`src/rtl/tlc_pkg.sv`:
```
// Shared types and constants for the traffic-light conflict monitor.
package tlc_pkg;

    typedef enum logic [1:0] {
        ST_INIT    = 2'd0,
        ST_MONITOR = 2'd1,
        ST_FAULT   = 2'd2
    } state_t;

    localparam logic [1:0] FC_NONE         = 2'b00;
    localparam logic [1:0] FC_CONFLICT     = 2'b01;
    localparam logic [1:0] FC_DARK         = 2'b10;
    localparam logic [1:0] FC_SHORT_YELLOW = 2'b11;

    // Bit positions inside a 4-bit lamp vector
    localparam int GREEN  = 0;
    localparam int YELLOW = 1;
    localparam int LEFT   = 2;
    localparam int RED    = 3;

    localparam logic [3:0] LAMP_RED_ONLY = 4'b1000;

    // True when a direction shows any lamp that lets traffic move
    function automatic logic any_go(input logic [3:0] lamp);
        return lamp[GREEN] | lamp[YELLOW] | lamp[LEFT];
    endfunction

endpackage

```
`src/rtl/tlc_dir_checker.sv`:
```
// Per-direction sample checker: one-hot validity, consecutive-invalid run and yellow run length.
// Flags are combinational on the current sample; counters update at the edge and clear while disabled.
module tlc_dir_checker
    import tlc_pkg::*;
#(
    parameter int DARK_TOL   = 3,
    parameter int MIN_YELLOW = 2
) (
    input  logic       clk,
    input  logic       reset,
    input  logic [3:0] lamp,
    input  logic       check_en,
    output logic       valid,
    output logic       invalid_fault,
    output logic       short_yellow
);

    localparam int DW = $clog2(DARK_TOL + 1);
    localparam int YW = $clog2(MIN_YELLOW + 1);

    logic [DW-1:0] dark_cnt;
    logic [YW-1:0] yel_cnt;
    logic          prev_yellow;

    assign valid         = $onehot(lamp);
    assign invalid_fault = check_en && !valid && (dark_cnt == DW'(DARK_TOL - 1));
    // yel_cnt holds the run length that ended with the previous sample
    assign short_yellow  = check_en && prev_yellow && !lamp[YELLOW]
                           && (yel_cnt < YW'(MIN_YELLOW));

    always_ff @(posedge clk) begin
        if (reset || !check_en) begin
            dark_cnt    <= '0;
            yel_cnt     <= '0;
            prev_yellow <= 1'b0;
        end else begin
            if (valid)
                dark_cnt <= '0;
            else if (dark_cnt != DW'(DARK_TOL))
                dark_cnt <= dark_cnt + DW'(1);

            if (!lamp[YELLOW])
                yel_cnt <= '0;
            else if (yel_cnt != YW'(MIN_YELLOW))
                yel_cnt <= yel_cnt + YW'(1);

            prev_yellow <= lamp[YELLOW];
        end
    end

endmodule

```
`src/rtl/tlc_conflict_monitor.sv`:
```
// Safety stage after the TLC: passes legal lamp patterns with one cycle latency,
// latches the first violation and flashes both reds until reset.
module tlc_conflict_monitor
    import tlc_pkg::*;
#(
    parameter int STARTUP    = 4,
    parameter int DARK_TOL   = 3,
    parameter int MIN_YELLOW = 2,
    parameter int FLASH_HALF = 5
) (
    input  logic       clk,
    input  logic       reset,
    input  logic       h_green_in,
    input  logic       h_yellow_in,
    input  logic       h_left_in,
    input  logic       h_red_in,
    input  logic       v_green_in,
    input  logic       v_yellow_in,
    input  logic       v_left_in,
    input  logic       v_red_in,
    output logic       h_green_out,
    output logic       h_yellow_out,
    output logic       h_left_out,
    output logic       h_red_out,
    output logic       v_green_out,
    output logic       v_yellow_out,
    output logic       v_left_out,
    output logic       v_red_out,
    output logic       fault,
    output logic [1:0] fault_code
);

    localparam int IW = $clog2(STARTUP + 1);
    localparam int FW = $clog2(2 * FLASH_HALF);

    state_t        state, state_nxt;
    logic [IW-1:0] init_cnt, init_cnt_nxt;
    logic [FW-1:0] flash_cnt, flash_cnt_nxt;
    logic [3:0]    h_lamp_q, h_lamp_nxt;
    logic [3:0]    v_lamp_q, v_lamp_nxt;
    logic          fault_q, fault_nxt;
    logic [1:0]    code_q, code_nxt;

    logic [3:0] h_in, v_in;
    logic       check_en;
    logic       h_valid, h_inv, h_sy;
    logic       v_valid, v_inv, v_sy;
    logic       conflict, red_on;

    assign h_in     = {h_red_in, h_left_in, h_yellow_in, h_green_in};
    assign v_in     = {v_red_in, v_left_in, v_yellow_in, v_green_in};
    assign check_en = (state == ST_MONITOR);
    assign conflict = any_go(h_in) && any_go(v_in);

    tlc_dir_checker #(.DARK_TOL(DARK_TOL), .MIN_YELLOW(MIN_YELLOW)) u_h_chk (
        .clk(clk), .reset(reset), .lamp(h_in), .check_en(check_en),
        .valid(h_valid), .invalid_fault(h_inv), .short_yellow(h_sy)
    );

    tlc_dir_checker #(.DARK_TOL(DARK_TOL), .MIN_YELLOW(MIN_YELLOW)) u_v_chk (
        .clk(clk), .reset(reset), .lamp(v_in), .check_en(check_en),
        .valid(v_valid), .invalid_fault(v_inv), .short_yellow(v_sy)
    );

    always_comb begin
        state_nxt     = state;
        init_cnt_nxt  = init_cnt;
        flash_cnt_nxt = flash_cnt;
        h_lamp_nxt    = h_lamp_q;
        v_lamp_nxt    = v_lamp_q;
        fault_nxt     = fault_q;
        code_nxt      = code_q;
        red_on        = 1'b0;
        case (state)
            ST_INIT: begin
                h_lamp_nxt = LAMP_RED_ONLY;
                v_lamp_nxt = LAMP_RED_ONLY;
                if (init_cnt == IW'(STARTUP - 1))
                    state_nxt = ST_MONITOR;
                else
                    init_cnt_nxt = init_cnt + IW'(1);
            end
            ST_MONITOR: begin
                if (conflict || h_sy || v_sy || h_inv || v_inv) begin
                    state_nxt     = ST_FAULT;
                    fault_nxt     = 1'b1;
                    flash_cnt_nxt = '0;
                    h_lamp_nxt    = LAMP_RED_ONLY;
                    v_lamp_nxt    = LAMP_RED_ONLY;
                    if (conflict)
                        code_nxt = FC_CONFLICT;
                    else if (h_sy || v_sy)
                        code_nxt = FC_SHORT_YELLOW;
                    else
                        code_nxt = FC_DARK;
                end else begin
                    h_lamp_nxt = h_valid ? h_in : LAMP_RED_ONLY;
                    v_lamp_nxt = v_valid ? v_in : LAMP_RED_ONLY;
                end
            end
            ST_FAULT: begin
                // Phase 0..FLASH_HALF-1 is red-on; the fault edge itself was phase 0
                if (flash_cnt == FW'(2 * FLASH_HALF - 1))
                    flash_cnt_nxt = '0;
                else
                    flash_cnt_nxt = flash_cnt + FW'(1);
                red_on          = (flash_cnt_nxt < FW'(FLASH_HALF));
                h_lamp_nxt      = '0;
                v_lamp_nxt      = '0;
                h_lamp_nxt[RED] = red_on;
                v_lamp_nxt[RED] = red_on;
            end
            default: state_nxt = ST_INIT;
        endcase
    end

    always_ff @(posedge clk) begin
        if (reset) begin
            state     <= ST_INIT;
            init_cnt  <= '0;
            flash_cnt <= '0;
            h_lamp_q  <= LAMP_RED_ONLY;
            v_lamp_q  <= LAMP_RED_ONLY;
            fault_q   <= 1'b0;
            code_q    <= FC_NONE;
        end else begin
            state     <= state_nxt;
            init_cnt  <= init_cnt_nxt;
            flash_cnt <= flash_cnt_nxt;
            h_lamp_q  <= h_lamp_nxt;
            v_lamp_q  <= v_lamp_nxt;
            fault_q   <= fault_nxt;
            code_q    <= code_nxt;
        end
    end

    assign h_green_out  = h_lamp_q[GREEN];
    assign h_yellow_out = h_lamp_q[YELLOW];
    assign h_left_out   = h_lamp_q[LEFT];
    assign h_red_out    = h_lamp_q[RED];
    assign v_green_out  = v_lamp_q[GREEN];
    assign v_yellow_out = v_lamp_q[YELLOW];
    assign v_left_out   = v_lamp_q[LEFT];
    assign v_red_out    = v_lamp_q[RED];
    assign fault        = fault_q;
    assign fault_code   = code_q;

endmodule
```
`config.mk`:
```
export PLATFORM = asap7
export DESIGN_NAME = tlc_conflict_monitor
export DESIGN_NICKNAME = d
export VERILOG_FILES = /design/src/rtl/tlc_pkg.sv /design/src/rtl/tlc_dir_checker.sv /design/src/rtl/tlc_conflict_monitor.sv
export SDC_FILE = /design/constraint.sdc
export NUM_CORES = 1
export LEC_CHECK = 0
export ABC_AREA = 1
export BUFFER_PORTS_ARGS = -buffer_cell BUFx2_ASAP7_75t_R
export CAP_MARGIN = 20
export CORE_MARGIN = 1
export CORE_UTILIZATION = 64
export CORNER = BC
export CTS_BUF_LIST = BUFx8_ASAP7_75t_R
export CTS_CLUSTER_DIAMETER = 15
export DETAILED_ROUTE_END_ITERATION = 10
export PLACE_DENSITY = 0.88
export RECOVER_POWER = 100
export SETUP_SLACK_MARGIN = 2.0
export SLEW_MARGIN = 20
export SYNTH_ARGS = -nofsm -noshare
export SYNTH_HDL_FRONTEND = slang
export SYNTH_SLANG_ARGS = --single-unit
export TNS_END_PERCENT = 5
```
`constraint.sdc`:
```
# times in ps, capacitances in fF
create_clock -name clk -period 480 [get_ports clk]
set_clock_uncertainty 5 [all_clocks]
set_input_delay 24 -clock clk [delete_from_list [all_inputs] [get_ports clk]]
set_output_delay 24 -clock clk [all_outputs]
set_load 5 [all_outputs]
```
==> run summary, run 1 <==
The logs give 0.03422 for the global routing M4 resource utilization and 23 for the number of distinct library cell variants in the gate-level netlist after synthesis. The flow ran to the end, and the final reports show no timing, DRC or antenna violations. The tools report the source-to-sink clock delay at the later pin of the worst-skew pair as 35 ps. For the number of global-route vias before repair, the log shows 1,530. The overall fraction of global-route tracks in use was 0.07605. In this run the static leakage power is 16.66 nW. Data arrives at the worst endpoint at 250 ps. Leaving out fill and tap cells, the most frequent cells in the layout are INVx1, DFFHQNx1, NAND2x1.

The tools report the peak supply drop as 2.464 mV. The tools report the total of warnings raised by yosys as 1. Startpoint-to-endpoint class of the critical path: register to register. The part of the Yosys area used for sequential elements is 0.3810. For this design, the slowest cell found on the critical path is DFFHQNx1. Top fanout value on the critical path: 9. At the end of routability-driven placement, the weighted congestion stood at 0.5399. Path category of the worst min-delay check: input port to register. For the count of endpoints failing setup in the final report, the log shows 0. The final cell count without fillers was 254.

Across all setup checks in the final design, the least slack found is 252.9 ps. The iteration-0 DRC count of the detailed router was 35; the number of pins exceeding their max-slew limit in the final report was 0. Setup repair after global routing left no endpoint under its margin. The worst-margin pin slew is 73.58 ps, and the M3 layer wire length in the routed design is 180 um. After detailed routing, the average wire length per cell comes to 1.441 um. Pin count of the biggest net entering global routing: 13. The max-capacitance violation count came out at 0. The final layout contains routed wiring with a total length of 366 um. The count of buffers from port buffering works out to 20.

The library cell used most frequently in the layout, excluding fill and tap cells, is INVx1. Count of hold-fix buffers inserted at cts: 0. STA classifies the critical path startpoint as a register.

For the placement row count, the log shows 21. The share of post-route cells with drive strength above 1 was 0.2500. The detail route stage leaves a number of antenna-violating nets equal to 0.

The routed layout has 1,555 vias. Dividing the detail-routed via count by the number of cells gives 6.122. The root buffer cell chosen for the clock tree is BUFx8.

The die covers 63.84 sq um. The worst-case clock buffer depth is 2. The number of nets in the synthesized netlist is 196.

The global-route M2 utilization is 0.1595. The M3 routing resource usage after global routing was 0.1486; the minimum hold slack was 4.805 ps. In this run the critical register-to-register path is captured at state[1]. The mean instance size in the synthesized netlist came out at 0.1235 sq um. After global routing, the most crowded layer is M2. In this design, the stage delay of the slowest critical-path cell is 53 ps.

The final cycle utilization of the critical path was 0.4731. The number of antenna cells inserted came out at 0. Register bit total from synthesis: 30. The tools report the hold violation total from the final report as 0. The type of destination of the critical path was a register. Setup fix buffers added after clock tree synthesis: 0. The category of cells accounting for the largest share of critical-path delay is simple AND/OR/NAND/NOR gates. The clock edge transition at the registers on the reported setup and hold paths was 10 ps. Number of cells traversed by the worst register-to-register path: 7. TritonCTS built the clock tree. The run gives 0.6818 as the effective utilization at floorplan. The vertical die dimension came out at 7.990 um. Depth of the critical timing path with buffers and inverters included: 7.

For this run, the detailed router's first-pass iteration total came to 2. The slack of the worst reg-to-reg path is 253 ps. The tools report the worst setup path startpoint as state[1]. The total routed wire length on the M2 layer came out at 134 um. The run gives 30 as the number of sinks driven by the clock tree. For the total negative slack, the log shows 0 ps. Synthesis produced a netlist whose cell count is 186. The die width is 7.990 um.

The global-route wire length before repair was 640 um; the required arrival time at the worst endpoint was 503 ps. In this run, placement finished with an instance count of 246. Pin placement for this block handled 21 I/O pins. Summing every instance area after synthesis gives 22.96 sq um. Buffers inserted during clock tree synthesis total 5. The tools report the number of nets in the layout as 221. The number of buffers and inverters on the critical path was 1; the number of remaining DRC errors was 0. Summed over all nets, wire length on M4 after detailed routing comes to 35 um. Traced cell by cell, the critical path runs through INVx2 -> NOR2x1 -> OAI21x1 -> NAND2x1 -> OAI21x1 -> NAND2x1 -> AND2x4. The worst slew slack as a fraction of its limit was 0.7701.

In this run the power density over the cells is 8308 mW/mm^2. For the placed wire-length estimate after detailed placement, the log shows 294.5 um. Overall overflow remaining after global route: 0.

The startpoint identified for the worst register-to-register timing path is state[1]. In this run the worst setup path terminates at state[1]. The smallest clock period supported by the final layout is computed as 227.1 ps. Relative area change from synthesis to final layout: 15.30%. The filler cell count in the final layout was 148. In this run the standard cell core region covers 33.68 sq um. The maximum achievable frequency is 4.404 GHz. The clock tree synthesis step divided the H-tree into 2 levels.

For the post-placement worst setup slack, the log shows 274.9 ps. The number of resized instances in the post-cts repair step came out at 0.
stage by stage:
stage | utilization | power (mW) | instance area [sq um]
final | 0.7861 | 0.2200 | 26.48
after global routing | 0.7861 | 0.2253 | 26.48
after CTS | 0.7913 | 0.2213 | 26.65
after detailed placement | 0.7571 | 0.1323 | 25.50
after global placement | 0.7571 | 0.1316 | 25.50
after floorplan | - | 0.1260 | 22.96
worst min path at each step:
stage | depth (start not counted) | slack, ps | end | start
2_1_floorplan | 1 | 21 | u_h_chk.prev_yellow | h_yellow_in
3_3_place_gp | 1 | 37 | u_v_chk.yel_cnt[0] | u_v_chk.yel_cnt[0]
3_5_place_dp | 1 | 37 | u_v_chk.yel_cnt[0] | u_v_chk.yel_cnt[0]
4_1_cts | 2 | 5 | flash_cnt[1] | reset
5_1_grt | 2 | 6 | u_h_chk.prev_yellow | h_yellow_in
6_report | 2 | 5 | flash_cnt[1] | reset
layer usage:
layer | vias to the layer above | part of all wire
M5 | 0 | 0.044
M1 | 648 | -
M7 | - | 0
M6 | 0 | 0
M3 | 89 | 0.49
M4 | 16 | 0.096
M2 | 802 | 0.37
worst register-to-register path: cells and delay by family (launching register included):
family                 cells  stage delay, ps
DFF                        1              53
AOI/OAI and AO/OA          2              44
and+or+nand+nor            4             108
buffers and inverters      1              10
Yosys cell counts:
cell	count	area, sq um
INVx1	33	1.443
DFFHQNx1	30	8.748
NAND2x1	19	1.662
NOR2x1	14	1.225
AND3x1	12	1.050
AOI21x1	12	1.400
OR4x1	11	1.123
OAI21x1	9	1.050
AO21x1	7	0.6124
OA21x2	6	0.6124
NAND2x2	5	0.7290
OA211x2	5	0.5832
OR2x2	4	0.3499
XOR2x1	4	0.6998
INVx2	3	0.1750
NAND3x1	3	0.4811
AND2x2	2	0.1750
BUFx2	2	0.1458
AND2x4	1	0.1458
AO22x2	1	0.1458
AOI211x1	1	0.1750
INVx4	1	0.08748
NOR2x2	1	0.1458
layout make-up:
| class | count | area [sq um] | share of cell area |
|---|---|---|---|
| multi-input combinational | 117 | 12.19 | 0.4604 |
| clock buffer | 6 | 1.050 | 0.03965 |
| sequential | 30 | 8.748 | 0.3304 |
| tap | 42 | 1.225 | 0.04626 |
| clock inverter | 2 | 0.1021 | 0.003855 |
| timing repair buffer | 20 | 1.458 | 0.05507 |
| inverter | 37 | 1.706 | 0.06443 |
report_power, final:
group | total (mW) | internal, mW | leakage (nW) | switching (mW)
clock network | 0.0908 | 0.0574 | 0.962 | 0.0334
registers | 0.100 | 0.0985 | 4.85 | 0.00189
logic | 0.0287 | 0.0111 | 10.8 | 0.0177
total | 0.220 | 0.167 | 16.7 | 0.0530
cells by family (layout without fill, tap and decap cells):
logic type	count (synthesis)	after routing	share of synthesized area
compound gates	41	41	0.1994
xor+xnor	4	4	0.03048
simple gates	72	72	0.3086
buf+inv	39	65	0.08063
flops	30	30	0.3810
state kept, by name, summed over array words and instances, names as in the netlist, 3 cells and up:
signal	cells
v_lamp_q	4
flash_cnt	4
init_cnt	3
h_lamp_q	4
(Power assumes the default switching activity.)
==> inputs of run 2 (changes only) <==
CORE_UTILIZATION = 54   (was 64)
PLACE_DENSITY = 0.79   (was 0.88)
clock period = 190 ps   (was 480 ps; I/O delays follow)
==> run 2 against run 1 <==
Worst setup slack lost 230 ps. Routed wire length increased by 1.9%. Via count is 0.90% higher.
==> run summary, run 2 (same netlist as run 1, synthesis figures left out) <==
TritonCTS built the clock tree. The post-route cell area was 27.21 sq um (+2.8%). The setup slack of the critical path after layout came out at 18.02 ps (-234.9 ps). The flow ran to the end, and the final reports show no timing, DRC or antenna violations. The clock buffer count from CTS came out at 5 (unchanged).

The vertical die dimension came out at 8.521 um (+6.6%). The worst slew slack as a fraction of its limit came out at 0.7677 (-0.002394). The top cell types in the final layout, fill and taps aside, are INVx1, DFFHQNx1, BUFx2. The tools report the placed wire-length estimate after detailed placement as 306.1 um (+3.9%).

The tools report the total placed instance area as 26.07 sq um (+2.2%). The count of endpoints failing setup in the final report is 0 (unchanged), and the top fanout value on the critical path is 7 (-2). The total number of H-tree levels was 2 (unchanged); the area of the core was 40.24 sq um (+19%). The top-level I/O count was 21 (unchanged); the switching power was 0.1304 mW (+150%). The number of remaining DRC errors is 0 (unchanged), and the effective utilization at floorplan is 0.5706 (-0.1112). Overall overflow remaining after global route: 0 (unchanged). The final weighted congestion in routability-driven placement was 0.5246 (-2.8%). The run gives 2 (unchanged) as the number of detailed-routing iterations run before antenna repair.

Clock tree synthesis selected as its root buffer the cell BUFx8. The pin count of the biggest net entering global routing was 13 (unchanged); the source-to-sink clock delay at the later pin of the worst-skew pair was 35 ps (about the same). Overall routed net length: 373 um (+1.9%).

The run gives 30 (unchanged) as the number of sinks driven by the clock tree. Count of buffers from port buffering: 20 (unchanged). The minimum clock period after layout is 172.0 ps (-55.10 ps).

The worst-margin pin slew was 74.34 ps (+0.7661 ps). The global-route wire length before repair is 624 um (-2.5%). The setup path with the least slack is of type register to register. Setup repair after global routing left no endpoint under its margin.

STA classifies the critical path startpoint as a register. The number of nets in the layout was 229 (+3.6%); the peak supply drop was 7.365 mV (+200%). The tools report the max-capacitance violation count as 0 (unchanged).

Most common library cell in the layout ignoring fill and taps: INVx1. The static leakage came out at 17.22 nW (+3.4%). The number of antenna cells inserted was 0 (unchanged); the clock edge transition at the registers on the reported setup and hold paths was 10 ps (about the same). The wire length per cell was 1.408 um (-2.3%); the minimum hold slack was 2.943 ps (-1.862 ps). The tools report the total negative slack as 0 ps (unchanged).

The remaining antenna violation count after routing was 0 (unchanged); the final cycle utilization of the critical path was 0.9051 (+0.4321). The internal power of the cells is 0.4017 mW (+140%). The run gives 0 (unchanged) as the number of resized instances in the post-cts repair step.

The run gives 0.146 (+0.015) as the combinational cell fraction of total power. The path class of the tightest hold or removal check is input port to register. The switching share of total power is 0.2451 (+0.004291), and the part of the total power dissipated in the clock network is 0.378 (-0.035).

The areal power density over the cells was 19,560 mW/mm^2 (+140%). The tools report the type of destination of the critical path as a register. The sum of internal, switching and leakage power is 0.5321 mW (+140%). The iteration-0 DRC count of the detailed router came out at 34 (-2.9%).

The slack of the worst reg-to-reg path came out at 18 ps (-235 ps). The post-placement worst setup slack is 16.91 ps (-258.0 ps), and the share of post-route cells with drive strength above 1 is 0.2877 (+0.03767). The logs give 72.61 sq um (+14%) for the die area and 1,557 (+1.8%) for the number of global-route vias before repair. The post-detailed-route via-to-cell ratio is 5.921 (-3.3%). The overall fraction of global-route tracks in use is 0.06999 (-0.006060), and the worst-case clock buffer depth is 2 (unchanged).

The required arrival time at the worst endpoint is 213 ps (-290 ps), and the part of the total power dissipated in sequential elements is 0.477 (+0.021). The tools report the placement row count as 23 (+9.5%). The largest registers in the layout are flash_cnt x4, h_lamp_q x4, v_lamp_q x4. From synthesis to final layout, the design area changed by 18.48%. The via count is 1,569 (+0.90%), and the die width is 8.521 um (+6.6%). The hold violation total from the final report was 0 (unchanged); the number of pins exceeding their max-slew limit in the final report was 0 (unchanged). For the maximum achievable frequency, the log shows 5.815 GHz (+32%).

The logs give 231 (+56%) for the filler cell count in the final layout and 195 ps (-55 ps) for the signal arrival time at the worst endpoint.
run 2: changes by cell type in the layout (fill, tap and decap cells not counted), moves of 2 or more:
cell     before  now
BUFx2        20   26
NAND2x1      21   19
BUFx3         0    2
NAND2x2       3    5
run 2: power by group through the flow:
stage | combinational (mW) | clock (mW) | sequential, mW
2_1_floorplan | 0.0580 | 0 | 0.260
3_3_place_gp | 0.0754 | 0 | 0.260
3_5_place_dp | 0.0766 | 0 | 0.260
4_1_cts | 0.0782 | 0.204 | 0.254
5_1_grt | 0.0807 | 0.212 | 0.254
6_report | 0.0775 | 0.201 | 0.254
run 2: worst paths after layout:
kind | from | endpoint | cells after the start
max | state[0] | state[1] | 5
min | v_yellow_in | u_v_chk.prev_yellow | 3
max reg2reg | state[0] | state[1] | 5
min reg2reg | u_h_chk.yel_cnt[0] | u_h_chk.yel_cnt[0] | 1
run 2: per-stage QoR:
| step | cells | utilization |
|---|---|---|
| 2_1_floorplan | 186 | - |
| 6_report | 265 | 0.6761 |
| 3_3_place_gp | 255 | 0.6478 |
| 4_1_cts | 265 | 0.6772 |
| 3_5_place_dp | 255 | 0.6478 |
| 5_1_grt | 265 | 0.6761 |
run 2: area by class of cell:
| type | instances | area [sq um] | area share |
|---|---|---|---|
| clock inverters | 2 | 0.08748 | 0.003215 |
| well taps | 46 | 1.341 | 0.04930 |
| flip-flops and latches | 30 | 8.763 | 0.3221 |
| multi-input cells | 117 | 12.36 | 0.4544 |
| clock buffers | 5 | 0.8748 | 0.03215 |
| repair buffers | 28 | 2.070 | 0.07610 |
| inverters | 37 | 1.706 | 0.06270 |
run 2: timing repair:
action                                  CTS  global route
hold endpoints to repair                 12             0
hold buffers                              3             0
endpoints found under the setup margin    0             0
setup buffers                             0             0
run 2: critical path, cell delays in order, from the launching register on:
cell and delay, ps:
DFFHQNx1 53, NOR2x2 13, BUFx2 25, OAI21x1 29, NAND2x2 23, AND2x4 16
run 2: per-layer routing:
metal  up-vias  track usage  routed length [um]
M1         663            -                   -
M2         834       0.1448                 142
M3          58       0.1428                 191
M4          14      0.03310                  29
M5           0      0.02046                  10
M6           0            0                   0
M7           -            0                   0
==> inputs of run 3 (changes only) <==
CORE_MARGIN = not set   (was 1)
CORE_UTILIZATION = 60   (was 54)
PLACE_DENSITY = 0.83   (was 0.79)
clock period = 160 ps   (was 190 ps; I/O delays follow)
==> run 3 against run 2 <==
Die area is 7.7% lower. Non-clock buffer count increased by 17. Global-route usage up 1.1 points. Clock power grew 36%. Cell area up 7.0%. Critical path type unchanged. Worst setup slack worse by 14 ps. Highest routed layer unchanged. First-iteration DRC count shrank 82%. Critical endpoint is now flash_cnt[3]. Final cell count rose by 6.0%. Hold slack got worse by 1.6 ps.
==> run summary, run 3 (same netlist as run 1, synthesis figures left out) <==
The count of buffers from port buffering is 20 (unchanged), and the clock edge transition at the registers on the reported setup and hold paths is 10 ps (about the same). The run gives 5 (unchanged) as the clock buffer count from CTS. The cell at the root of the clock tree was BUFx8. The worst setup path is launched from a register. The final cycle utilization of the critical path was 0.9767 (+0.07152). The flow ran to the end, and the final reports show no timing, DRC or antenna violations. For the required arrival time at the worst endpoint, the log shows 182 ps (-31 ps). The top fanout value on the critical path came out at 5 (-2). The global-route wire length before repair was 697 um (+12%); the number of pins exceeding their max-slew limit in the final report was 0 (unchanged). In this run the critical register-to-register path is launched from state[1]. The top cell types in the final layout, fill and taps aside, are INVx1, DFFHQNx1, BUFx2. The number of global-route vias before repair came out at 1,694 (+8.8%).

The signal arrival time at the worst endpoint is 178 ps (-17 ps), and the final weighted congestion in routability-driven placement is 0.5256 (+0.19%). The areal power density over the cells is 23,360 mW/mm^2 (+19%), and the source-to-sink clock delay at the later pin of the worst-skew pair is 35 ps (about the same). The number of buffers and inverters on the critical path is 1 (unchanged).

The remaining antenna violation count after routing came out at 0 (unchanged). Category of cells accounting for the largest share of critical-path delay: flip-flops. The run gives 281 (+6.0%) as the final cell count without fillers. The placement row count was 22 (-4.3%); the number of cells traversed by the worst register-to-register path was 7 (+2). The total number of H-tree levels came out at 2 (unchanged). The startpoint identified for the worst hold timing path is v_yellow_in.

The wire length per cell came out at 1.477 um (+4.9%). The vertical die dimension is 8.186 um (-3.9%). The sum of internal, switching and leakage power was 0.6799 mW (+28%); the effective utilization at floorplan was 0.6280 (+0.05733). The endpoint identified for the worst register-to-register timing path is flash_cnt[3]. The overall fraction of global-route tracks in use came out at 0.08083 (+0.01084).

The run gives 4 ps (-14 ps) as the slack of the worst reg-to-reg path. The critical path's slowest cell was DFFHQNx2. For the worst-case clock buffer depth, the log shows 2 (unchanged). The run gives 29.10 sq um (+7.0%) as the post-route cell area. The path with the worst hold slack has its endpoint at u_v_chk.prev_yellow. The tools report the die area as 67.01 sq um (-7.7%).

The number of remaining DRC errors is 0 (unchanged). The worst setup path is captured at a register. The most common library cell in the layout ignoring fill and taps is INVx1.

The depth of the worst hold-timing path was 3 (unchanged); the relative area change from synthesis to final layout was 26.73%. For the instance count after placement with tap cells included, the log shows 269 (+5.5%). The share of post-route cells with drive strength above 1 works out to 0.3544 (+0.06676). The worst stage delay on the critical path was 44 ps (-8 ps).

The run gives 415 um (+11%) as the overall routed net length. The worst setup path is of the register to register kind. The total placed instance area is 27.47 sq um (+5.4%). The run gives 0 (unchanged) as the hold violation total from the final report. The critical path goes through BUFx3 -> NOR2x1 -> OA21x2 -> AND2x2 -> AO21x1 -> NAND2x1 -> AOI21x1. The path category of the worst min-delay check was input port to register. TritonCTS built the clock tree.

The run gives 0.7630 (-0.004651) as the worst slew slack as a fraction of its limit. For the static leakage, the log shows 19.81 nW (+15%). The largest registers in the layout are flash_cnt x4, h_lamp_q x4, v_lamp_q x4. The logs give 0 (unchanged) for the count of endpoints failing setup in the final report and 0 (unchanged) for the number of antenna cells inserted. The run gives 30 (unchanged) as the number of sinks driven by the clock tree. The placed wire-length estimate after detailed placement is 327.9 um (+7.1%), and the maximum achievable frequency is 6.399 GHz (+10%). The die width is 8.186 um (-3.9%), and the filler cell count in the final layout is 158 (-32%). The depth of the critical timing path with buffers and inverters included was 7 (+2). The number of nets in the layout is 246 (+7.4%), and the overall overflow remaining after global route is 0 (unchanged). The top-level I/O count is 21 (unchanged).

The minimum clock period after layout is 156.3 ps (-15.71 ps). The logs give 0 (unchanged) for the max-capacitance violation count and 1.345 ps (-1.598 ps) for the minimum hold slack. The via count came out at 1,688 (+7.6%). The iteration-0 DRC count of the detailed router is 6 (-82%), and the number of detailed-routing iterations run before antenna repair is 2 (unchanged).

Setup repair after global routing could not meet its margin everywhere. The post-detailed-route via-to-cell ratio came out at 6.007 (+1.5%). The peak supply drop was 7.201 mV (-2.2%).

The area of the core is 36.57 sq um (-9.1%), and the pin count of the biggest net entering global routing is 13 (unchanged). The worst-margin pin slew was 75.83 ps (+1.488 ps).
[run 3: changes by cell type in the layout (fill, tap and decap cells not counted), sizes merged]
cell | previous run | this run
BUF | 33 | 51
[run 3: final cells by class]
class                           instances  area (sq um)  area share
Tap cell                               44         1.283     0.04409
Timing Repair Buffer                   45         3.791      0.1303
Sequential cell                        30         8.777      0.3016
Inverter                               37         1.735     0.05962
Clock buffer                            6         1.050     0.03607
Clock inverter                          2        0.1021    0.003507
Multi-Input combinational cell        117         12.36      0.4248
[run 3: report_power, final]
| part | leakage, nW | internal [mW] | switching (mW) |
|---|---|---|---|
| Sequential | 4.94 | 0.296 | 0.00474 |
| Combinational | 13.9 | 0.0467 | 0.0592 |
| Clock | 0.962 | 0.172 | 0.101 |
| Total | 19.8 | 0.515 | 0.165 |
[run 3: timing repair]
| action | CTS | global route |
|---|---|---|
| resized for setup | 1 | 4 |
| setup endpoints to repair | 14 | 12 |
| endpoints found under the hold margin | 11 | 0 |
| setup buffers | 1 | 1 |
| pin swaps | 1 | 5 |
| hold buffers | 2 | 0 |
[run 3: worst max-delay path by stage]
stage | startpoint | to | slack, ps
2_1_floorplan | state[1] | h_lamp_q[3] | -27
3_3_place_gp | state[0] | v_lamp_q[3] | -0.7
3_5_place_dp | state[0] | h_lamp_q[3] | -5
4_1_cts | state[0] | v_lamp_q[0] | 2
5_1_grt | state[1] | h_lamp_q[3] | -0.02
6_report | state[1] | flash_cnt[3] | 4
[run 3: tightest hold or removal path: stages]
cell and delay, ps:
BUFx2 15, BUFx3 15, AND3x1 14
[run 3: through the flow]
stage	setup TNS [ps]	utilization	setup WS [ps]
after global routing	-0.02447	0.7959	-0.02447
after global placement	-1.995	0.7512	-0.6638
after floorplan	-226.2	-	-26.80
after CTS	0	0.7911	2.277
final	0	0.7959	3.732
after detailed placement	-33.65	0.7512	-4.790
[run 3: layer usage]
layer	wire length, um	vias to the layer above	track usage
M7	0	-	0
M6	0	0	0
M5	13	0	0.02642
M4	35	18	0.03686
M3	212	86	0.1707
M2	153	886	0.1607
M1	-	698	-
